File: config.mk
export PLATFORM = asap7
export DESIGN_NAME = multicycle_control
export DESIGN_NICKNAME = d
export VERILOG_FILES = /design/src/rtl/musa_ctrl_pkg.sv /design/src/rtl/ctrl_decode.sv /design/src/rtl/multicycle_control.sv
export SDC_FILE = /design/constraint.sdc
export NUM_CORES = 1
export LEC_CHECK = 0
export BUFFER_PORTS_ARGS = -buffer_cell BUFx4_ASAP7_75t_R
export CORE_MARGIN = 2
export CORE_UTILIZATION = 50
export CORNER = TC
export CTS_CLUSTER_SIZE = 16
export DETAILED_ROUTE_END_ITERATION = 6
export PLACE_DENSITY = 0.8
export SLEW_MARGIN = 20
export SYNTH_ARGS = -nofsm -noshare
export SYNTH_HDL_FRONTEND = slang
export SYNTH_SLANG_ARGS = --single-unit
File: constraint.sdc
# times in ps, capacitances in fF
create_clock -name clk -period 270 [get_ports clk]
set_input_delay 27 -clock clk [delete_from_list [all_inputs] [get_ports clk]]
set_output_delay 27 -clock clk [all_outputs]
set_load 0.5 [all_outputs]
File: src/rtl/musa_ctrl_pkg.sv
// Shared encodings for the multicycle controller: stage codes, opcodes,
// datapath select encodings and the decoded instruction-class record.
package musa_ctrl_pkg;

    typedef enum logic [2:0] {
        ST_IF   = 3'd0,
        ST_ID   = 3'd1,
        ST_EX   = 3'd2,
        ST_MEM  = 3'd3,
        ST_WB   = 3'd4,
        ST_HALT = 3'd7
    } stage_e;

    localparam logic [5:0] OP_R    = 6'b000000;
    localparam logic [5:0] OP_ADDI = 6'b001000;
    localparam logic [5:0] OP_SUBI = 6'b001001;
    localparam logic [5:0] OP_ANDI = 6'b001100;
    localparam logic [5:0] OP_ORI  = 6'b001101;
    localparam logic [5:0] OP_LW   = 6'b100011;
    localparam logic [5:0] OP_SW   = 6'b101011;
    localparam logic [5:0] OP_BEQ  = 6'b000100;
    localparam logic [5:0] OP_BNE  = 6'b000101;
    localparam logic [5:0] OP_J    = 6'b000010;
    localparam logic [5:0] OP_JAL  = 6'b000011;
    localparam logic [5:0] OP_RET  = 6'b000001;
    localparam logic [5:0] OP_HALT = 6'b111111;

    localparam logic [1:0] PC_SRC_INC    = 2'b00;
    localparam logic [1:0] PC_SRC_BRANCH = 2'b01;
    localparam logic [1:0] PC_SRC_JUMP   = 2'b10;
    localparam logic [1:0] PC_SRC_STACK  = 2'b11;

    localparam logic [1:0] ALU_SRC_REG  = 2'b00;
    localparam logic [1:0] ALU_SRC_SEXT = 2'b01;
    localparam logic [1:0] ALU_SRC_ZEXT = 2'b10;

    localparam logic [1:0] ALU_OP_ADD   = 2'b00;
    localparam logic [1:0] ALU_OP_SUB   = 2'b01;
    localparam logic [1:0] ALU_OP_FUNCT = 2'b10;
    localparam logic [1:0] ALU_OP_LOGIC = 2'b11;

    typedef enum logic [3:0] {
        CLS_ALU,
        CLS_LW,
        CLS_SW,
        CLS_BEQ,
        CLS_BNE,
        CLS_J,
        CLS_JAL,
        CLS_RET,
        CLS_HALT,
        CLS_ILLEGAL
    } insn_class_e;

    typedef struct packed {
        insn_class_e cls;
        logic [1:0]  alu_op;
        logic [1:0]  alu_src;
        logic        reg_dst;
    } ctrl_info_t;

endpackage

File: src/rtl/ctrl_decode.sv
// Combinational opcode-to-instruction-class decoder.
// MUSA_STACK_OPS_EN enables JAL/RET; without it they decode as illegal.
module ctrl_decode
    import musa_ctrl_pkg::*;
#(
    parameter int OPCODE_W = 6
) (
    input  logic [OPCODE_W-1:0] opcode,
    output ctrl_info_t          info
);

    logic [5:0] op_lo;
    logic       upper_zero;

    assign op_lo      = opcode[5:0];
    assign upper_zero = ((opcode >> 6) == '0);

    always_comb begin
        info = '{cls: CLS_ILLEGAL, alu_op: ALU_OP_ADD, alu_src: ALU_SRC_REG, reg_dst: 1'b0};
        if (upper_zero) begin
            case (op_lo)
                OP_R:    info = '{cls: CLS_ALU, alu_op: ALU_OP_FUNCT, alu_src: ALU_SRC_REG,  reg_dst: 1'b1};
                OP_ADDI: info = '{cls: CLS_ALU, alu_op: ALU_OP_ADD,   alu_src: ALU_SRC_SEXT, reg_dst: 1'b0};
                OP_SUBI: info = '{cls: CLS_ALU, alu_op: ALU_OP_SUB,   alu_src: ALU_SRC_SEXT, reg_dst: 1'b0};
                OP_ANDI: info = '{cls: CLS_ALU, alu_op: ALU_OP_LOGIC, alu_src: ALU_SRC_ZEXT, reg_dst: 1'b0};
                OP_ORI:  info = '{cls: CLS_ALU, alu_op: ALU_OP_LOGIC, alu_src: ALU_SRC_ZEXT, reg_dst: 1'b0};
                OP_LW:   info = '{cls: CLS_LW,  alu_op: ALU_OP_ADD,   alu_src: ALU_SRC_SEXT, reg_dst: 1'b0};
                OP_SW:   info = '{cls: CLS_SW,  alu_op: ALU_OP_ADD,   alu_src: ALU_SRC_SEXT, reg_dst: 1'b0};
                OP_BEQ:  info.cls = CLS_BEQ;
                OP_BNE:  info.cls = CLS_BNE;
                OP_J:    info.cls = CLS_J;
`ifdef MUSA_STACK_OPS_EN
                OP_JAL:  info.cls = CLS_JAL;
                OP_RET:  info.cls = CLS_RET;
`endif
                OP_HALT: info.cls = CLS_HALT;
                default: info.cls = CLS_ILLEGAL;
            endcase
        end
        if (info.cls == CLS_BEQ || info.cls == CLS_BNE) begin
            info.alu_op = ALU_OP_SUB;
        end
    end

endmodule

File: src/rtl/multicycle_control.sv
// Moore multicycle control FSM (IF/ID/EX/MEM/WB/HALT) with external stall.
// MUSA_STACK_OPS_EN enables JAL push / RET pop strobes.
module multicycle_control
    import musa_ctrl_pkg::*;
#(
    parameter int OPCODE_W = 6,
    parameter int ALUOP_W  = 2
) (
    input  logic                clk,
    input  logic                reset,
    input  logic [OPCODE_W-1:0] opcode,
    input  logic                aluZero,
    input  logic                memReady,
    input  logic                stall,
    output logic [2:0]          stage,
    output logic                PCWrite,
    output logic                regWrite,
    output logic                memRead,
    output logic                memWrite,
    output logic                memToReg,
    output logic                regDst,
    output logic                push,
    output logic                pop,
    output logic [1:0]          pcSrc,
    output logic [1:0]          aluSrc,
    output logic [ALUOP_W-1:0]  aluOp,
    output logic                illegal
);

    stage_e              state_q, state_d;
    logic [OPCODE_W-1:0] opc_q, opc_d;
    ctrl_info_t          info;
    logic                live_halt;

    logic pc_write, reg_write, mem_read, mem_write, mem_to_reg, reg_dst;
    logic push_c, pop_c, illegal_c;
    logic [1:0] pc_src, alu_src, alu_op;

    // Decodes the opcode latched on the ID->EX edge, never the live input.
    ctrl_decode #(.OPCODE_W(OPCODE_W)) u_decode (
        .opcode (opc_q),
        .info   (info)
    );

    assign live_halt = (opcode == OPCODE_W'(OP_HALT));

    always_comb begin
        state_d = state_q;
        opc_d   = opc_q;
        if (!stall) begin
            case (state_q)
                ST_IF: state_d = ST_ID;
                ST_ID: begin
                    opc_d   = opcode;
                    state_d = live_halt ? ST_HALT : ST_EX;
                end
                ST_EX: begin
                    case (info.cls)
                        CLS_ALU:        state_d = ST_WB;
                        CLS_LW, CLS_SW: state_d = ST_MEM;
                        default:        state_d = ST_IF;
                    endcase
                end
                ST_MEM: begin
                    if (memReady) begin
                        state_d = (info.cls == CLS_LW) ? ST_WB : ST_IF;
                    end
                end
                ST_WB:   state_d = ST_IF;
                ST_HALT: state_d = ST_HALT;
                default: state_d = ST_IF;
            endcase
        end
    end

    always_ff @(posedge clk) begin
        if (reset) begin
            state_q <= ST_IF;
            opc_q   <= '0;
        end else begin
            state_q <= state_d;
            opc_q   <= opc_d;
        end
    end

    always_comb begin
        pc_write   = 1'b0;
        reg_write  = 1'b0;
        mem_read   = 1'b0;
        mem_write  = 1'b0;
        mem_to_reg = 1'b0;
        reg_dst    = 1'b0;
        push_c     = 1'b0;
        pop_c      = 1'b0;
        illegal_c  = 1'b0;
        pc_src     = PC_SRC_INC;
        alu_src    = ALU_SRC_REG;
        alu_op     = ALU_OP_ADD;
        case (state_q)
            ST_IF: pc_write = 1'b1;
            ST_EX: begin
                alu_src = info.alu_src;
                alu_op  = info.alu_op;
                case (info.cls)
                    CLS_BEQ: begin pc_write = aluZero;  pc_src = PC_SRC_BRANCH; end
                    CLS_BNE: begin pc_write = !aluZero; pc_src = PC_SRC_BRANCH; end
                    CLS_J:   begin pc_write = 1'b1;     pc_src = PC_SRC_JUMP;   end
`ifdef MUSA_STACK_OPS_EN
                    CLS_JAL: begin pc_write = 1'b1; pc_src = PC_SRC_JUMP;  push_c = 1'b1; end
                    CLS_RET: begin pc_write = 1'b1; pc_src = PC_SRC_STACK; pop_c  = 1'b1; end
`endif
                    CLS_ILLEGAL: illegal_c = 1'b1;
                    default: ;
                endcase
            end
            ST_MEM: begin
                alu_src   = info.alu_src;
                alu_op    = info.alu_op;
                mem_read  = (info.cls == CLS_LW);
                mem_write = (info.cls == CLS_SW);
            end
            ST_WB: begin
                reg_write  = 1'b1;
                reg_dst    = info.reg_dst;
                mem_to_reg = (info.cls == CLS_LW);
            end
            default: ;
        endcase
        // A stall freezes every side-effecting strobe; select lines keep their values.
        if (stall) begin
            pc_write  = 1'b0;
            reg_write = 1'b0;
            mem_write = 1'b0;
            push_c    = 1'b0;
            pop_c     = 1'b0;
            illegal_c = 1'b0;
        end
        if (reset) begin
            pc_write   = 1'b0;
            reg_write  = 1'b0;
            mem_read   = 1'b0;
            mem_write  = 1'b0;
            mem_to_reg = 1'b0;
            reg_dst    = 1'b0;
            push_c     = 1'b0;
            pop_c      = 1'b0;
            illegal_c  = 1'b0;
            pc_src     = PC_SRC_INC;
            alu_src    = ALU_SRC_REG;
            alu_op     = ALU_OP_ADD;
        end
    end

    assign stage    = reset ? ST_IF : state_q;
    assign PCWrite  = pc_write;
    assign regWrite = reg_write;
    assign memRead  = mem_read;
    assign memWrite = mem_write;
    assign memToReg = mem_to_reg;
    assign regDst   = reg_dst;
    assign push     = push_c;
    assign pop      = pop_c;
    assign illegal  = illegal_c;
    assign pcSrc    = pc_src;
    assign aluSrc   = alu_src;
    assign aluOp    = ALUOP_W'(alu_op);

endmodule
After elaboration in Yosys (flattened, before gate mapping)
Cells that the tools add are included.
{"block": "totals", "register_bits": 9, "inputBits": 11, "wordCells": 75}
{"block": "classes", "eq_ne": 23, "n_mux": 36, "bitwise": 1, "reduce_logical": 13}
{"operator": "4-bit one-hot mux with 7 select lines", "count": 1}
{"operator": "6-bit by 4-bit == test with 1-bit output, second input constant", "count": 4}
{"operator": "6-bit == test, second input constant", "count": 4}
{"operator": "5-bit one-hot mux with 4 select lines", "count": 1}
{"operator": "1-bit 2-to-1 mux", "count": 18}
{"operator": "3-bit one-hot mux with 5 select lines", "count": 1}
{"operator": "2-bit 2-to-1 mux", "count": 7}
{"operator": "6-bit by 3-bit == test with 1-bit output, second input constant", "count": 2}
{"operator": "3-bit 2-to-1 mux", "count": 4}
{"operator": "4-bit by 2-bit == test with 1-bit output, second input constant", "count": 2}
{"operator": "4-bit by 3-bit == test with 1-bit output, second input constant", "count": 2}
{"operator": "2-bit OR reduction", "count": 4}
{"operator": "3-bit by 2-bit == test with 1-bit output, second input constant", "count": 2}
{"operator": "3-bit == test, second input constant", "count": 2}
{"operator": "6-bit by 2-bit == test with 1-bit output, second input constant", "count": 1}
{"operator": "6-bit logical NOT", "count": 1}
{"operator": "3-bit one-hot mux with 2 select lines", "count": 1}
{"operator": "5-bit OR reduction", "count": 1}
{"operator": "4-bit by 1-bit == test with 1-bit output, second input constant", "count": 1}
{"operator": "4-bit == test, second input constant", "count": 1}
{"operator": "4-bit logical NOT", "count": 1}
{"operator": "2-bit one-hot mux with 2 select lines", "count": 1}
{"operator": "2-bit AND reduction", "count": 2}
{"operator": "3-bit by 1-bit == test with 1-bit output, second input constant", "count": 1}
{"operator": "other kinds (8)", "count": 8}

Logic depth before layout (Yosys ltp)
{"block": "depth", "ltp_word": 8, "ltp_mapped": 6, "mapped_depth_nobuf": 4}

Modules after synthesis
A second synthesis with hierarchy kept.
{"block": "hier_totals", "hier_cells": 134, "area_unflattened_um2": 14.624}
{"mod": "multicycle_control", "n_inst": 1, "cells_per_inst": 95, "area_per_inst_um2": 10.716}
{"mod": "ctrl_decode", "n_inst": 1, "cells_per_inst": 39, "area_per_inst_um2": 3.907}

Worst setup path before layout
OpenSTA, ideal clock, no wires.
{"block": "synth_timing", "kind": "register -> output", "start": "register opc_q[4]", "end": "output port PCWrite", "arrival_ps": 187.1, "required_ps": 243.0, "setup_slack_ps": 55.9, "stages_incl_launch_ff": 5, "path_buffers": 0, "cell_sequence": "DFFHQNx1 > AND3x1 > AND4x1 > OR3x1 > AND4x1"}
{"block": "synth_between", "elab_chain_len": 8}
{"element": "start, declared", "line_no": "multicycle_control.sv:31", "source": "logic [OPCODE_W-1:0] opc_q, opc_d;"}
{"element": "start signal, assigned", "line_no": "multicycle_control.sv:82", "source": "opc_q <= opc_d;"}
{"element": "6-bit by 4-bit == test with 1-bit output / 6-bit logical NOT (equally long branches)", "line_no": "ctrl_decode.sv:21", "source": "case (op_lo)"}
{"element": "5-bit OR reduction (no line)"}
{"element": "4-bit one-hot mux with 7 select lines *", "line_no": "ctrl_decode.sv:21"}
{"element": "4-bit by 3-bit == test with 1-bit output / 4-bit by 2-bit == test with 1-bit output (equally long branches)", "line_no": "multicycle_control.sv:104", "source": "case (info.cls)"}
{"element": "1-bit one-hot mux with 3 select lines *", "line_no": "multicycle_control.sv:104"}
{"element": "1-bit one-hot mux with 2 select lines *", "line_no": "multicycle_control.sv:99", "source": "case (state_q)"}
{"element": "1-bit 2-to-1 mux *", "line_no": "multicycle_control.sv:130", "source": "if (stall) begin"}
{"element": "1-bit 2-to-1 mux *", "line_no": "multicycle_control.sv:138", "source": "if (reset) begin"}
{"element": "end, declared", "line_no": "multicycle_control.sv:16", "source": "output logic PCWrite,"}
Mark *: on every way between the ends. The rest lies on a longest branch, timed or not.

Worst setup path in the final report
{"block": "layout_timing", "start": "register opc_q[5]", "end": "output port illegal"}
{"block": "layout_between", "elab_chain_len": 8}
{"element": "6-bit by 4-bit == test with 1-bit output / 6-bit logical NOT (equally long branches)", "line_no": "ctrl_decode.sv:21"}
{"element": "5-bit OR reduction (no line)"}
{"element": "4-bit one-hot mux with 7 select lines *", "line_no": "ctrl_decode.sv:21"}
{"element": "4-bit == test *", "line_no": "multicycle_control.sv:104"}
{"element": "1-bit 2-to-1 mux *", "line_no": "multicycle_control.sv:104"}
{"element": "1-bit 2-to-1 mux *", "line_no": "multicycle_control.sv:99"}
{"element": "1-bit 2-to-1 mux *", "line_no": "multicycle_control.sv:130"}
{"element": "1-bit 2-to-1 mux *", "line_no": "multicycle_control.sv:138"}
{"element": "end, declared", "line_no": "multicycle_control.sv:27", "source": "output logic illegal"}
Marked as above.

==> run_results.csv <==
group,metric,value,unit
run_status,status,"finished, violations left",
run_status,violations,"setup timing",
synthesis,yosys_register_bits,9,
timing,drv_slew,0,
worst_setup_path,ordered_list_of_cells_on_the_worst_path,"AND3x4 -> AND3x1 -> NOR2x1 -> AND5x1 -> BUFx4f",
hold_path,hp-start,"opcode[2]",
detailed_routing,routed_via_density,6.49,
synthesis,dominant_combinational_cell_family_by_area_after_synthesis,"simple AND/OR/NAND/NOR gates",
hold_path,holdPathEnd,"opc_q[2]",
hold_path,worstHoldPathType,"in2reg",
worst_setup_path,worst_r2r_path_depth,6,
worst_setup_path,critical-path-max-stage-delay,70,ps
pwr,post-layout-total-power,123,uW
hold_path,min_delay_path_depth,2,
synthesis,synthesis.instances,94,
cells_and_area,nets,145,
global_routing,grt_first_pass_wirelength,489,um
synthesis,fraction_of_the_mapped_netlist_area_in_compound_gates,23.0,%
timing,finalCriticalPeriod,279,ps
worst_setup_path,worst_ep_required_time,243,ps
detailed_routing,detail-route-antenna-nets,0,
synthesis,post_synth_fa_ha_maj_area_fraction,0,%
global_routing,grt_ovf,0,
timing,slew_of_the_pin_with_the_lowest_slew_margin,102,ps
synthesis,synth.lib_cells_used.distinct,26,
clocking,cts_hold_repair.buffers,0,
floorplanning,floorplan.die.width,8.65,um
timing,finalWorstSetupSlack,-9.22,ps
clocking,clk_path_buf_depth,2,
worst_setup_path,critPathMaxFanout,5,
clocking,clock_tree_from_tritoncts,"done",
worst_setup_path,crit-reg2reg-capture,"state_q[1]",
timing,fin_setup_tns,-27.1,ps
cells_and_area,drive_gt1_share,57.1,%
place,port_buffers,26,
floorplanning,start_util,54.6,%
synthesis,number_of_warning_messages_in_the_yosys_log,1,
floorplanning,placement_rows,16,
timing,portion_of_the_clock_cycle_consumed_by_the_worst_path_in_the_final_layout,103,%
floorplanning,die_h,8.65,um
synthesis,synth_top_cell_by_area,"DFFHQNx1_ASAP7_75t_R",
clocking,cts_num_sinks,9,
synthesis,ys_top_cells_by_area,"DFFHQNx1_ASAP7_75t_R (24%), OA211x2_ASAP7_75t_R (9.7%), AND3x1_ASAP7_75t_R (8.1%)",
place,placement_cell_area,14.1,sq um
detailed_routing,drtIter0Drc,70,
synthesis,post_synth_instance_area,10.8,sq um
clocking,clk_root_buffer_cell,"BUFx2_ASAP7_75t_R",
pwr,irDropWorstVdd,0.00257,V
cells_and_area,area.growth.synth_to_final,45.9,%
synthesis,xor_xnor_cell_area_share_of_the_yosys_netlist,1.48,%
worst_setup_path,reg2reg_from,"opc_q[5]",
timing,report.final.setup_viol,4,
worst_setup_path,criticalPathCategory,"reg2out",
global_routing,via_count_of_the_first_global_routing_pass,999,
worst_setup_path,regToRegSetupSlack,25,ps
floorplanning,design.die.area,74.9,sq um
floorplanning,core_region_area,19.8,sq um
synthesis,synthDominantCellAreaShare,24.2,%
detailed_routing,drt_first_pass_iters,3,
cells_and_area,design_area,15.8,sq um
timing,rsz0062_at_grt,"true",
worst_setup_path,worst_ep_arrival_time,252,ps
worst_setup_path,timing.critical_path.slowest_stage_cell,"DFFHQNx1_ASAP7_75t_R",
cells_and_area,number_of_antenna_repair_diodes,0,
pwr,power_density_cells,7810,nW/um^2
place,dp.final_hpwl,223,um
global_routing,grt_start_max_net_pins,13,
job,maxCapViolations,0,
clocking,cts_buffers,3,
floorplanning,num_io_pins,29,
timing,clock.fmax,3.58,GHz
synthesis,postSynthAreaPerCell,0.115,sq um
synthesis,yosys.area_share.simple,39.0,%
detailed_routing,drc,0,
detailed_routing,drt-total-wl,317,um
detailed_routing,post_drt_wl_per_cell,1.92,um
detailed_routing,via_count,1071,
clocking,clk_latency,40,ps
worst_setup_path,end_kind,"primary output",
clocking,cts.clk_slew.worst_paths,19,ps
timing,slew_headroom,68.2,%
clocking,h-tree-depth,1,
timing,finalHoldViolCount,0,
synthesis,synth_sequential_area_ratio,24.2,%
worst_setup_path,setup.worst_path.start_class,"flip-flop",
pwr,leakage,17.1,nW
timing,worst_clock_skew,2.40,ps
place,gp_congestion,0.512,
global_routing,track_usage,5.00,%
## cells in the mapped netlist
master	n
NOR2x1_ASAP7_75t_R	8
AND2x2_ASAP7_75t_R	3
BUFx4f_ASAP7_75t_R	1
OA211x2_ASAP7_75t_R	9
AO211x2_ASAP7_75t_R	1
TIELOx1_ASAP7_75t_R	1
XNOR2x2_ASAP7_75t_R	1
OA21x2_ASAP7_75t_R	5
INVx4_ASAP7_75t_R	1
OR2x2_ASAP7_75t_R	1
INVx1_ASAP7_75t_R	8
AOI211x1_ASAP7_75t_R	1
AND4x2_ASAP7_75t_R	2
OR3x1_ASAP7_75t_R	1
BUFx2_ASAP7_75t_R	4
OAI21x1_ASAP7_75t_R	1
AND5x1_ASAP7_75t_R	3
AO32x1_ASAP7_75t_R	2
BUFx6f_ASAP7_75t_R	3
OR4x2_ASAP7_75t_R	1
DFFHQNx1_ASAP7_75t_R	9
AO21x1_ASAP7_75t_R	2
OR4x1_ASAP7_75t_R	1
AND4x1_ASAP7_75t_R	7
NAND2x1_ASAP7_75t_R	8
AND3x1_ASAP7_75t_R	10
## placed cells by master, fill, tap and decap left out, types with 2 or more instances in the layout
master,Yosys,layout
NOR2x1_ASAP7_75t_R,8,8
AND2x2_ASAP7_75t_R,3,2
AND5x1_ASAP7_75t_R,3,2
AND3x1_ASAP7_75t_R,10,8
TIELOx1_ASAP7_75t_R,1,2
BUFx2_ASAP7_75t_R,4,4
BUFx4_ASAP7_75t_R,0,22
BUFx3_ASAP7_75t_R,0,16
DFFHQNx1_ASAP7_75t_R,9,6
INVx1_ASAP7_75t_R,8,8
BUFx4f_ASAP7_75t_R,1,3
AO21x1_ASAP7_75t_R,2,2
AND4x2_ASAP7_75t_R,2,2
AND4x1_ASAP7_75t_R,7,7
OA21x2_ASAP7_75t_R,5,5
DFFHQNx2_ASAP7_75t_R,0,3
OA211x2_ASAP7_75t_R,9,9
NAND2x1_ASAP7_75t_R,8,8
AO32x1_ASAP7_75t_R,2,2
## report_power, final
group          leakage, nW  internal (mW)  switching, mW  total [mW]
logic                 14.6         0.0256         0.0202      0.0458
registers             2.17         0.0437        0.00390      0.0476
clock network        0.273         0.0150         0.0151      0.0300
## worst max-delay path by stage
stage	startpoint	end	slack, ps	cells after the start
after floorplan	opc_q[4]	PCWrite	56	4
after global placement	opc_q[2]	PCWrite	29	5
after detailed placement	opc_q[5]	PCWrite	25	5
after CTS	opc_q[2]	PCWrite	-7	5
after global routing	opc_q[5]	PCWrite	-16	5
final	opc_q[5]	illegal	-9	5
## critical path, delay by kind of cell (launching register included)
family                 cells  cell delay (ps)
and+or+nand+nor            4              122
DFF                        1               70
buffers and inverters      1               19
## sequential cells by signal, summed over array words and instances (netlist names)
signal   flops
state_q      3
opc_q        6
## per-stage QoR
| stage | hold WS (ps) | utilization (%) | worst slack, ps | std cells |
|---|---|---|---|---|
| floorplan | 46.4 | - | 55.9 | 95 |
| global placement | 71.1 | 70.9 | 29.2 | 150 |
| detailed placement | 71.2 | 70.9 | 25.4 | 150 |
| CTS | 23.8 | 78.0 | -6.97 | 164 |
| global route | 21.0 | 79.7 | -16.0 | 165 |
| finish | 23.7 | 79.7 | -9.22 | 165 |
## kinds of logic after synthesis
kind of cell / Yosys count
other cells: 1
xor+xnor: 1
flops: 9
compound gates: 21
simple gates: 45
buf+inv: 17
## layer usage
metal / share of wire (%) / GRT usage [%] / routed length, um
M2: 37 / 10.2 / 116
M4: 12 / 2.52 / 39
M3: 44 / 9.18 / 140
M6: 0 / 0 / 0
M5: 6.6 / 2.61 / 21
M7: 0 / 0 / 0
## layout make-up
class / count / area, sq um
timing repair buffer: 42 / 4.14
clock buffer: 4 / 0.292
sequential: 9 / 2.67
tap: 32 / 0.933
multi-input combinational: 67 / 7.25
tie: 2 / 0.0875
fill: 108 / 4.02
inverter: 9 / 0.437
## what timing repair did
action,4_1_cts,5_1_grt
resized for setup,8,5
setup buffers,10,1
cloned,0,0
pin swaps,4,4
endpoints found under the setup margin,8,8
Power figures use the tool's default switching activity.
